<file path="config.mk">
export PLATFORM = asap7
export DESIGN_NAME = pulse_width_meter
export DESIGN_NICKNAME = d
export VERILOG_FILES = /design/src/rtl/pulse_width_meter.sv
export SDC_FILE = /design/constraint.sdc
export NUM_CORES = 1
export LEC_CHECK = 0
export BUFFER_PORTS_ARGS = -buffer_cell BUFx2_ASAP7_75t_R
export CAP_MARGIN = 20
export CORE_MARGIN = 0.5
export CORE_UTILIZATION = 50
export CORNER = WC
export DETAILED_ROUTE_END_ITERATION = 8
export PLACE_DENSITY = 0.77
export SYNTH_ARGS = -nofsm -noshare
export SYNTH_HDL_FRONTEND = slang
export SYNTH_SLANG_ARGS = --single-unit
</file>
<file path="constraint.sdc">
# times in ps, capacitances in fF
create_clock -name clk -period 1295 [get_ports clk]
set_input_delay 194.25 -clock clk [delete_from_list [all_inputs] [get_ports clk]]
set_output_delay 194.25 -clock clk [all_outputs]
set_load 1 [all_outputs]
</file>
<file path="src/rtl/pulse_width_meter.sv">
// Measures high/low phase durations from edge-detector strobes and presents each
// qualifying measurement on a single-entry valid/ready output register.
module pulse_width_meter #(
    parameter int unsigned CNT_W = 16,
    parameter int unsigned MIN_W = 2
) (
    input  logic             clk,
    input  logic             rst_n,
    input  logic             rise,
    input  logic             fall,
    input  logic             clr,
    output logic             m_valid,
    input  logic             m_ready,
    output logic [CNT_W-1:0] m_len,
    output logic             m_level,
    output logic             m_sat,
    output logic             ovr,
    output logic             perr
);

    localparam logic [CNT_W-1:0] CntOne = CNT_W'(1);
    localparam logic [CNT_W-1:0] CntMax = '1;
    localparam logic [CNT_W-1:0] MinLen = CNT_W'(MIN_W);

    typedef enum logic [0:0] {StArming, StMeas} state_e;

    state_e           state_q, state_d;
    logic [CNT_W-1:0] cnt_q, cnt_d;
    logic             cur_lvl_q, cur_lvl_d;
    logic             sat_q, sat_d;
    logic             m_valid_q, m_valid_d;
    logic [CNT_W-1:0] m_len_q, m_len_d;
    logic             m_level_q, m_level_d;
    logic             m_sat_q, m_sat_d;
    logic             ovr_q, ovr_d;
    logic             perr_q, perr_d;

    logic one_edge;
    logic both_edges;
    logic report;

    // Simultaneous rise and fall is a protocol error, never a real edge.
    assign one_edge   = rise ^ fall;
    assign both_edges = rise & fall;

    always_ff @(posedge clk or negedge rst_n) begin
        if (!rst_n) begin
            state_q   <= StArming;
            cnt_q     <= '0;
            cur_lvl_q <= 1'b0;
            sat_q     <= 1'b0;
            m_valid_q <= 1'b0;
            m_len_q   <= '0;
            m_level_q <= 1'b0;
            m_sat_q   <= 1'b0;
            ovr_q     <= 1'b0;
            perr_q    <= 1'b0;
        end else begin
            state_q   <= state_d;
            cnt_q     <= cnt_d;
            cur_lvl_q <= cur_lvl_d;
            sat_q     <= sat_d;
            m_valid_q <= m_valid_d;
            m_len_q   <= m_len_d;
            m_level_q <= m_level_d;
            m_sat_q   <= m_sat_d;
            ovr_q     <= ovr_d;
            perr_q    <= perr_d;
        end
    end

    always_comb begin
        state_d = state_q;
        if (clr) begin
            state_d = StArming;
        end else if (state_q == StArming && one_edge) begin
            state_d = StMeas;
        end
    end

    always_comb begin
        cnt_d     = cnt_q;
        cur_lvl_d = cur_lvl_q;
        sat_d     = sat_q;
        m_valid_d = m_valid_q;
        m_len_d   = m_len_q;
        m_level_d = m_level_q;
        m_sat_d   = m_sat_q;
        ovr_d     = ovr_q;
        perr_d    = perr_q;
        report    = 1'b0;

        if (clr) begin
            cnt_d     = '0;
            cur_lvl_d = 1'b0;
            sat_d     = 1'b0;
            m_valid_d = 1'b0;
            m_len_d   = '0;
            m_level_d = 1'b0;
            m_sat_d   = 1'b0;
            ovr_d     = 1'b0;
            perr_d    = 1'b0;
        end else begin
            if (both_edges) begin
                perr_d = 1'b1;
            end

            unique case (state_q)
                StArming: begin
                    if (one_edge) begin
                        cnt_d     = CntOne;
                        cur_lvl_d = rise;
                        sat_d     = 1'b0;
                    end
                end
                StMeas: begin
                    if (one_edge) begin
                        cnt_d = CntOne;
                        sat_d = 1'b0;
                        if (rise != cur_lvl_q) begin
                            cur_lvl_d = rise;
                            report    = (cnt_q >= MinLen);
                        end else begin
                            perr_d = 1'b1;
                        end
                    end else if (cnt_q == CntMax) begin
                        sat_d = 1'b1;
                    end else begin
                        cnt_d = cnt_q + CntOne;
                    end
                end
                default: ;
            endcase

            // Single-entry output: a push is accepted when empty or popping this cycle.
            if (report) begin
                if (!m_valid_q || m_ready) begin
                    m_valid_d = 1'b1;
                    m_len_d   = cnt_q;
                    m_level_d = cur_lvl_q;
                    m_sat_d   = sat_q;
                end else begin
                    ovr_d = 1'b1;
                end
            end else if (m_valid_q && m_ready) begin
                m_valid_d = 1'b0;
            end
        end
    end

    assign m_valid = m_valid_q;
    assign m_len   = m_len_q;
    assign m_level = m_level_q;
    assign m_sat   = m_sat_q;
    assign ovr     = ovr_q;
    assign perr    = perr_q;

endmodule

</file>
Yosys cells after proc, flatten, opt, wreduce, memory -nomap -nowiden:

Index checks and enable logic that the tools add are counted.

* register bits after elaboration: 40
* bits of input ports: 6
* word-level logic and storage cells: 80

* add/sub/neg operators: 1
* $lt $le $gt $ge: 1
* equal/unequal tests: 9
* multiplexer cells: 42
* bitwise logic cells: 3
* reductions and logical operators: 14

Operators by type and width (count)
* 16-bit 2-to-1 mux: 7
* 1-bit 2-to-1 mux: 32
* 16-bit one-hot mux with 2 select lines: 1
* 16-bit by 1-bit adder with 16-bit output, second input constant: 1
* 16-bit equality test, second input constant: 1
* 16-bit by 2-bit >= comparator with 1-bit output, second input constant: 1
* 2-bit AND reduction: 5
* 3-bit by 2-bit != test with 1-bit output, second input constant: 2
* 3-bit != test, second input constant: 2
* 2-bit nonzero test: 3
* 4-bit by 2-bit != test with 1-bit output, second input constant: 1
* 4-bit != test, second input constant: 1
* 1-bit one-hot mux with 2 select lines: 2
* 3-bit AND reduction: 1
* 3-bit nonzero test: 1
* 1-bit logical AND: 2
* 2-bit != test, second input constant: 1
* 1-bit bitwise AND: 1
* 1-bit logical NOT: 1
* 1-bit logical OR: 1
* 1-bit != test: 1
* 1-bit inverter: 1
* 1-bit XOR: 1

Longest topological paths before layout:

Gate-level depths: netlist of the first run.

* depth in word-level cells: 7
* depth in mapped cells: 8
* mapped depth without buffers: 5

Worst setup path before layout of the first run:

OpenSTA, ideal clock, no wires.

* path kind: input to register
* from: input fall
* to: register m_len_q[7], in the netlist m_len[7]
* setup time: 10.6 ps
* arrival: 480.9 ps
* data required time: 1284.4 ps
* setup slack: 803.5 ps
* stages: 7
* buffers on the path: 2
* cell sequence: INVx1 > OR3x1 > AO221x2 > BUFx3 > OR3x1 > OA211x2 > BUFx6f

* word-level cells in the longest chain between the ends: 6

RTL lines
* start, declared: RTL line 10 `input logic fall,`
* 1-bit XOR: RTL line 43 `assign one_edge = rise ^ fall;`
* 1-bit 2-to-1 mux: RTL line 117 `if (one_edge) begin`
* 1-bit 2-to-1 mux: RTL line 108 `unique case (state_q)`
* 1-bit 2-to-1 mux: RTL line 93 `if (clr) begin`
* 2-bit nonzero test (no line)
* 2-bit AND reduction (no line)
* end signal, assigned: RTL line 64 `m_len_q <= m_len_d;`
* end, declared: RTL line 32 `logic [CNT_W-1:0] m_len_q, m_len_d;`

Every way passes these cells. The select of a mux whose other input is x is not followed.
A chain may end at the register's enable or synchronous reset.

Worst setup path in the final report of the first run:

* from: register cnt_q[7]
* to: register cnt_q[14]

* word-level cells in the longest chain between the ends: 5

RTL lines
* start, declared: RTL line 28 `logic [CNT_W-1:0] cnt_q, cnt_d;`
* start signal, assigned: RTL line 60 `cnt_q <= cnt_d;`
* 16-bit by 1-bit adder with 16-bit output: RTL line 129 `cnt_d = cnt_q + CntOne;`
* 16-bit 2-to-1 mux: RTL line 126 `end else if (cnt_q == CntMax) begin`
* 16-bit 2-to-1 mux: RTL line 117
* 16-bit one-hot mux with 2 select lines: RTL line 108
* 16-bit 2-to-1 mux: RTL line 93

Parallel ways exist; a longest one is shown, timed or not. The select of a mux whose other input is x is not followed.

==> impl_metrics.yaml, run 1 <==
floorplanning:
  die_area_um2: 82.8
  initial_core_util_pct: 52.1
  rows: 29
  core_area_um2: 63.0
  die_w_um: 9.10
  fp.dieH_um: 9.10
  ios: 27
clock_tree:
  cts_sinks: 40
  cts_buffers: 5
  clk_latency_ps: 81
  path_clk_slew_ps: 58
  cts_setup_buffers: 0
  ctsLongestPathBuffers: 2
  ctsHoldBuffers: 0
  cts_tree: "built"
  cts_htree_levels: 2
  cts_resized: 0
  ctsRootBufferMaster: "BUFx2"
route:
  wl_um: 531
  num_vias: 2128
  wl_per_cell_um: 1.58
  viasPerCell: 6.31
  drt_iter0_markers: 61
  firstDrtPassIters: 3
  ant_nets: 0
  wl_m4_um: 46
  wl_m3_um: 261
  m2Wirelength_um: 204
  drcViolationCount: 0
grt:
  grt_pass1_wl_um: 857
  grt_overflow: 0
  track_usage_pct: 8.43
  grt_start_max_net_pins: 41
  grt_pass1_vias: 1912
power:
  p_leak_nw: 378
  power_mw: 0.0402
  powerDensity_mw_per_mm2: 1120
  ir_drop_v: 0.000397
flow_run:
  maxCapViolCount: 0
hold_path:
  min_path_type: "register to register"
  hold_depth: 2
  hp-start: "sat_q"
  min_to: "sat_q"
layout:
  area_growth_pct: 8.88
  diodes: 0
  drive_above_1_share_pct: 28.3
  stdcell_count: 337
  nFillCells: 348
  final_nets: 284
  fin_util_pct: 56.7
  final_cell_mix: "INVx1, DFFASRHQNx1, TIEHIx1"
  layout_commonest_cell: "INVx1"
outcome:
  status: "completed"
sta:
  setup_viol: 0
  hold_viol: 0
  maxSlewViolCount: 0
  fmax_ghz: 2.04
  slew_headroom_pct: 16.7
  fin_tns_setup_ps: 0
  setup_slack_ps: 804
  finalCriticalPeriod_ps: 491
  worst_slew_pin_slew_ps: 266
  min_period_over_period_pct: 37.9
  final.setup_skew_ps: 8.84
  rsz0062_at_grt: "false"
worst_setup_path:
  crit_type: "register to register"
  r2r-start: "cnt_q[7]"
  start_kind: "register"
  rrSetupSlack_ps: 804
  critPathMaxFanout: 11
  worstPathRequired_ps: 1342
  end_kind: "register"
  reg2regPathDepth: 5
  cp_cell_sequence: "OR4x1 -> OR4x1 -> AOI21x1 -> AOI21x1 -> OAI21x1"
  cp_slowest_cell: "DFFASRHQNx1"
  path_buf_inv: 0
  arrival_ps: 538
  timing.rr.end: "cnt_q[14]"
  cp_top_family: "simple AND/OR/NAND/NOR gates"
  max_stage_delay_ps: 130
placed_design:
  pre_cts_slack_ps: 741
  dp.cells: 329
  place.gp.congestion: 0.518
  numPortBuffers: 26
  dp_hpwl_um: 395
synth:
  ys_seq_elements: 40
  synth_cell_types: 31
  ys_warn_count: 1
  syn_inst: 237
  synth_area_um2: 32.8
  synth.yosys.seq_area_share_pct: 46.2
  avgSynthCellArea_um2: 0.138
[worst max-delay path by stage]
| stage | from | endpoint | slack (ps) | cells past startpoint |
|---|---|---|---|---|
| final | cnt_q[7] | cnt_q[14] | 804 | 5 |
| after floorplan | fall | m_len[7] | 803 | 7 |
| after global placement | fall | m_len[12] | 747 | 6 |
| after detailed placement | fall | m_len[11] | 741 | 6 |
| after CTS | cnt_q[7] | cnt_q[14] | 807 | 5 |
| after global routing | cnt_q[7] | cnt_q[14] | 790 | 5 |
[stage by stage]
| stage | instance area, um2 | hold WS, ps |
|---|---|---|
| after floorplan | 34.5 | 90.5 |
| after global placement | 34.9 | 97.9 |
| final | 35.7 | 102 |
| after CTS | 35.7 | 99.1 |
| after detailed placement | 34.9 | 101 |
| after global routing | 35.7 | 102 |
[area by class of cell]
class	instances	area, um2	area share (%)
Tie cell	40	1.75	4.90
Clock buffer	7	0.714	2.00
Inverter	46	2.01	5.63
Sequential cell	40	15.2	42.4
Clock inverter	1	0.0729	0.204
Timing Repair Buffer	26	1.90	5.30
Tap cell	58	1.69	4.73
Multi-Input combinational cell	119	12.4	34.8
[tightest hold or removal path: cells and delay by family (launching register included)]
| family | cells | cell delay [ps] |
|---|---|---|
| AO/OA/AOI/OAI | 1 | 32 |
| AND/OR/NAND/NOR | 1 | 12 |
| flip-flops | 1 | 92 |
[kinds of logic (layout without fill, tap and decap cells)]
logic type / Yosys count / count (layout) / share of synthesized area [%]
other: 1 / 40 / 0.133
adders and majority gates: 1 / 1 / 0.400
AOI/OAI and AO/OA: 49 / 49 / 16.5
xor gates and xnor gates: 5 / 5 / 2.44
and+or+nand+nor: 64 / 64 / 18.6
buffers and inverters: 77 / 80 / 15.8
DFF: 40 / 40 / 46.2
[flip-flops by register name (all words and copies together), names as in the netlist]
name	count
state_q	1
m_level	1
cur_lvl_q	1
m_len	16
m_valid	1
ovr	1
sat_q	1
m_sat	1
perr	1
cnt_q	16
[synthesized netlist by cell type]
master / instances / area [um2]
OAI21x1: 3 / 0.350
OA211x2: 18 / 2.10
AO221x1: 1 / 0.146
DFFASRHQNx1: 40 / 15.2
OA21x2: 6 / 0.612
AND5x1: 2 / 0.233
AOI21x1: 5 / 0.583
INVx1: 46 / 2.01
XNOR2x2: 4 / 0.642
AND4x1: 6 / 0.612
OR5x1: 2 / 0.233
TIEHIx1: 1 / 0.0437
AND3x1: 4 / 0.350
AO32x1: 2 / 0.233
AND2x2: 8 / 0.700
NOR3x1: 2 / 0.321
AO22x1: 1 / 0.131
MAJx2: 1 / 0.131
OR3x1: 26 / 2.27
NOR2x1: 4 / 0.350
XOR2x2: 1 / 0.160
BUFx3: 7 / 0.612
AO21x1: 9 / 0.787
AO221x2: 1 / 0.160
AO21x2: 3 / 0.306
OR4x1: 6 / 0.612
NAND2x1: 1 / 0.0875
BUFx2: 13 / 0.948
BUFx6f: 11 / 1.60
NOR2x2: 1 / 0.146
OR2x2: 2 / 0.175
[report_power, final]
group | internal, mW | total (mW) | switching, mW
clock | 0.00741 | 0.0165 | 0.00910
sequential | 0.0169 | 0.0176 | 0.000572
combinational | 0.00221 | 0.00610 | 0.00360
[per-layer routing]
metal,global-route usage [%],vias to the layer above,part of all wire (%)
M2,20.0,1171,38
M7,0,-,0
M5,2.73,0,3.2
M6,0,0,0
M1,-,819,-
M3,16.7,118,49
M4,1.85,20,8.7
(Power assumes the default switching activity.)
==> run 2: changes to the inputs <==
- ABC_AREA: not set -> 1
- PLACE_DENSITY: 0.77 -> 0.76
- clock period: 1295 -> 500 ps (I/O delays scaled with it)
==> impl_metrics.yaml, run 2 <==
outcome:
  status: "completed"
grt:
  grt_pass1_wl_um: 1030
  busiest_layer: "M2"
  track_usage_pct: 7.76
  use_m3_pct: 16.6
  grt_use_m2_pct: 17.7
  grt_start_max_net_pins: 31
  grt_pass1_vias: 2344
  grt_overflow: 0
  grt_use_m4_pct: 1.75
sta:
  final.setup_skew_ps: 9.63
  worst_slew_pin_slew_ps: 199
  slew_headroom_pct: 37.7
  fin_tns_setup_ps: 0
  maxSlewViolCount: 0
  hold_viol: 0
  fmax_ghz: 2.21
  min_period_over_period_pct: 90.6
  rsz0062_at_grt: "false"
  setup_viol: 0
  finalCriticalPeriod_ps: 453
layout:
  drive_above_1_share_pct: 23.9
  multi_input_area_um2: 22.7
  stdcell_count: 436
  final_cell_mix: "NOR2x1, OAI21x1, DFFASRHQNx1, TIEHIx1, BUFx2"
  final_nets: 373
  nFillCells: 450
  area_growth_pct: 9.75
  layout_commonest_cell: "NOR2x1"
  regArea_um2: 15.2
  diodes: 0
clock_tree:
  cts_tree: "built"
  cts_htree_levels: 2
  cts_setup_buffers: 0
  cts_resized: 0
  cts_sinks: 40
  clk_latency_ps: 83
  ctsRootBufferMaster: "BUFx2"
  cts_buffers: 5
  ctsLongestPathBuffers: 2
  ctsHoldBuffers: 0
  path_clk_slew_ps: 63
floorplanning:
  rows: 34
  initial_core_util_pct: 50.8
  core_area_um2: 84.3
  die_area_um2: 105
  ios: 27
  fp.dieH_um: 10.3
  die_w_um: 10.3
synth:
  synth.top_cell.area_share_pct: 35.4
  synth_area_leader_cell: "DFFASRHQNx1"
  synth_simple_gate_area_share_pct: 35.6
  synth_flop_cell: "DFFASRHQNx1"
  ys_seq_elements: 40
  avgSynthCellArea_um2: 0.140
  ys_warn_count: 1
  synth-adder-area-share_pct: 0
  synth_area_um2: 42.8
  synth-xor-area-share_pct: 1.16
  synth-compound-area-share_pct: 16.1
  synth_comb_area_leader: "simple AND/OR/NAND/NOR gates"
  synth_commonest_cells: "NOR2x1, OAI21x1, DFFASRHQNx1, INVx1, NAND2x1"
  ys_async_sr_fraction_pct: 100
  synth_cell_types: 29
  synth_area_leaders: "DFFASRHQNx1, OAI21x1, NOR2x1"
  syn_inst: 306
  synth_most_common_cell: "NOR2x1"
  synth.yosys.seq_area_share_pct: 35.4
route:
  wl_m4_um: 36
  ant_nets: 0
  wl_m3_um: 315
  num_vias: 2474
  drt_iter0_markers: 29
  firstDrtPassIters: 2
  m2Wirelength_um: 237
  wl_per_cell_um: 1.37
  viasPerCell: 5.67
  drcViolationCount: 0
  wl_um: 599
power:
  clock_power_share_pct: 38.2
  p_comb_share_pct: 19.9
  powerDensity_mw_per_mm2: 2320
  ir_drop_v: 0.000907
  p_sw_share_pct: 38.0
  switching_power_mw: 0.0415
  p_seq_share_pct: 41.9
  p_int_mw: 0.0672
  p_leak_nw: 493
placed_design:
  numPortBuffers: 26
  dp.cells: 428
  dp_hpwl_um: 475
  place.gp.congestion: 0.514
worst_setup_path:
  critPathMaxFanout: 18
  r2r-start: "cnt_q[9]"
  end_kind: "register"
  worstPathRequired_ps: 555
  rrSetupSlack_ps: 47
  reg2regPathDepth: 8
  arrival_ps: 508
  crit_type: "register to register"
  start_kind: "register"
  timing.rr.end: "m_len[9]"
hold_path:
  min_path_type: "input pin to async pin"
flow_run:
  maxCapViolCount: 0
[run 2: area by class of cell]
| class | count | area share [%] |
|---|---|---|
| Sequential cell | 40 | 32.3 |
| Clock inverter | 2 | 0.342 |
| Tap cell | 68 | 4.22 |
| Multi-Input combinational cell | 202 | 48.2 |
| Timing Repair Buffer | 37 | 5.90 |
| Tie cell | 40 | 3.73 |
| Inverter | 41 | 4.07 |
| Clock buffer | 6 | 1.21 |
[run 2: critical path, stage by stage (launching register included)]
cell	delay, ps
DFFASRHQNx1	158
NAND2x1	47
NOR2x1	24
NAND2x1	26
NOR2x1	29
OAI21x1	21
BUFx5	62
NAND3x1	33
NAND2x2	20
[run 2: cell families after synthesis]
logic type	count (synthesis)
AOI/OAI and AO/OA	61
buffers and inverters	63
other	1
and+or+nand+nor	138
xor gates and xnor gates	3
DFF	40
[run 2: worst max path at each step]
stage	startpoint	endpoint	depth (start not counted)
2_1_floorplan	cnt_q[2]	cnt_q[8]	8
3_3_place_gp	cnt_q[9]	m_len[8]	8
3_5_place_dp	cnt_q[9]	m_len[9]	8
4_1_cts	cnt_q[9]	m_len[9]	8
5_1_grt	cnt_q[9]	m_len[9]	8
6_report	cnt_q[9]	m_len[9]	8
[run 2: layer usage]
layer,vias up,part of all wire [%]
M2,1338,40
M3,91,53
M7,-,0
M4,19,6.0
M5,0,1.7
M1,1026,-
M6,0,0
[run 2: power by group through the flow]
stage	clock network (mW)	registers, mW	logic, mW
2_1_floorplan	0	0.0474	0.0182
3_3_place_gp	0	0.0472	0.0216
3_5_place_dp	0	0.0472	0.0218
4_1_cts	0.0426	0.0458	0.0218
5_1_grt	0.0446	0.0459	0.0232
6_report	0.0417	0.0458	0.0217
[run 2: through the flow]
step | worst slack, ps | hold WS, ps | utilization (%) | instance area (um2) | total power [mW]
global route | 32.3 | 16.1 | 55.7 | 47.0 | 0.114
floorplan | 82.7 | 46.8 | - | 44.5 | 0.0656
CTS | 45.3 | 17.4 | 55.7 | 47.0 | 0.110
finish | 46.8 | 16.0 | 55.7 | 47.0 | 0.109
detailed placement | 56.1 | 85.1 | 54.9 | 46.2 | 0.0690
global placement | 59.6 | 84.5 | 54.9 | 46.2 | 0.0688
==> run 3: changes to the inputs <==
- MAX_ROUTING_LAYER: not set -> M5
==> impl_metrics.yaml, run 3 (synthesis results as in run 2) <==
placed_design:
  numPortBuffers: 26
  dp_hpwl_um: 495
  dp.cells: 428
  pre_cts_slack_ps: 56.4
  post_dp_cell_area_um2: 46.2
  place.gp.congestion: 0.534
route:
  wl_per_cell_um: 1.43
  ant_nets: 0
  viasPerCell: 5.88
  num_vias: 2548
  drcViolationCount: 0
  wl_um: 619
  drt_iter0_markers: 38
  firstDrtPassIters: 2
sta:
  worst_slew_pin_slew_ps: 198
  maxSlewViolCount: 0
  hold_viol: 0
  fmax_ghz: 2.21
  whs_ps: 22.9
  setup_viol: 0
  rsz0062_at_grt: "false"
  final.setup_skew_ps: 9.30
  setup_slack_ps: 47.1
  min_period_over_period_pct: 90.6
  fin_tns_setup_ps: 0
  finalCriticalPeriod_ps: 453
  slew_headroom_pct: 38.0
layout:
  drive_above_1_share_pct: 23.3
  diodes: 0
  final_area_um2: 46.6
  final_cell_mix: "NOR2x1, OAI21x1, DFFASRHQNx1, TIEHIx1, BUFx2"
  layout_commonest_cell: "NOR2x1"
  stdcell_count: 433
  area_growth_pct: 8.89
  fin_util_pct: 55.3
  final_nets: 373
worst_setup_path:
  path_buf_inv: 1
  timing.rr.end: "m_len[9]"
  rrSetupSlack_ps: 47
  max_stage_delay_ps: 155
  reg2regPathDepth: 8
  arrival_ps: 501
  end_kind: "register"
  crit_type: "register to register"
  cp_cell_sequence: "NAND2x1 -> NOR2x1 -> NAND2x1 -> NOR2x1 -> OAI21x1 -> BUFx5 -> NAND3x1 -> NAND2x2"
  startpoint: "cnt_q[9]"
  r2r-start: "cnt_q[9]"
  critPathMaxFanout: 18
  cp_slowest_cell: "DFFASRHQNx1"
  worstPathRequired_ps: 548
  start_kind: "register"
  cp_top_family: "simple AND/OR/NAND/NOR gates"
clock_tree:
  cts_sinks: 40
  cts_htree_levels: 2
  cts_setup_buffers: 0
  path_clk_slew_ps: 53
  ctsLongestPathBuffers: 2
  cts_tree: "built"
  cts_resized: 0
  cts_buffers: 5
  ctsRootBufferMaster: "BUFx2"
  ctsHoldBuffers: 0
  clk_latency_ps: 79
grt:
  grt_pass1_vias: 2434
  grt_overflow: 0
  grt_pass1_wl_um: 1050
  track_usage_pct: 10.5
  grt_start_max_net_pins: 31
floorplanning:
  rows: 34
  core_area_um2: 84.3
  die_w_um: 10.3
  fp.dieH_um: 10.3
  ios: 27
  die_area_um2: 105
  initial_core_util_pct: 50.8
outcome:
  status: "completed"
power:
  powerDensity_mw_per_mm2: 2080
  p_leak_nw: 487
  ir_drop_v: 0.000982
  power_mw: 0.0970
hold_path:
  min_path_type: "input pin to async pin"
flow_run:
  maxCapViolCount: 0
run 3: worst max-delay path by stage:
stage | endpoint | slack [ps] | depth (start not counted)
floorplan | cnt_q[8] | 83 | 8
global route | m_len[12] | 31 | 8
global placement | m_len[8] | 59 | 8
CTS | m_len[9] | 48 | 8
detailed placement | m_len[9] | 56 | 8
finish | m_len[9] | 47 | 8
run 3: final cells by class:
cell class | count | area, um2
clock buffer | 5 | 0.365
multi-input combinational | 202 | 22.7
tap | 68 | 1.98
tie | 40 | 1.75
timing repair buffer | 37 | 2.77
inverter | 41 | 1.91
sequential | 40 | 15.2
fill | 471 | 37.7
run 3: routing by layer:
layer / wire length, um / global-route usage [%] / vias to the layer above
M7: 0 / - / -
M5: 16 / 2.03 / 0
M4: 42 / 1.79 / 20
M2: 228 / 17.4 / 1394
M3: 333 / 18.0 / 111
M1: - / - / 1023
M6: 0 / - / 0
run 3: report_power, final:
part           switching (mW)  total (mW)  internal, mW  leakage (nW)
Sequential            0.00147      0.0458        0.0442          74.2
Clock                  0.0213      0.0294       0.00808          4.71
Combinational          0.0147      0.0218       0.00677           408
run 3: worst register-to-register path, delay by kind of cell, from the launching register on:
| kind | cells | stage delay (ps) |
|---|---|---|
| AOI/OAI and AO/OA | 1 | 22 |
| buffers and inverters | 1 | 62 |
| DFF | 1 | 155 |
| and+or+nand+nor | 6 | 185 |
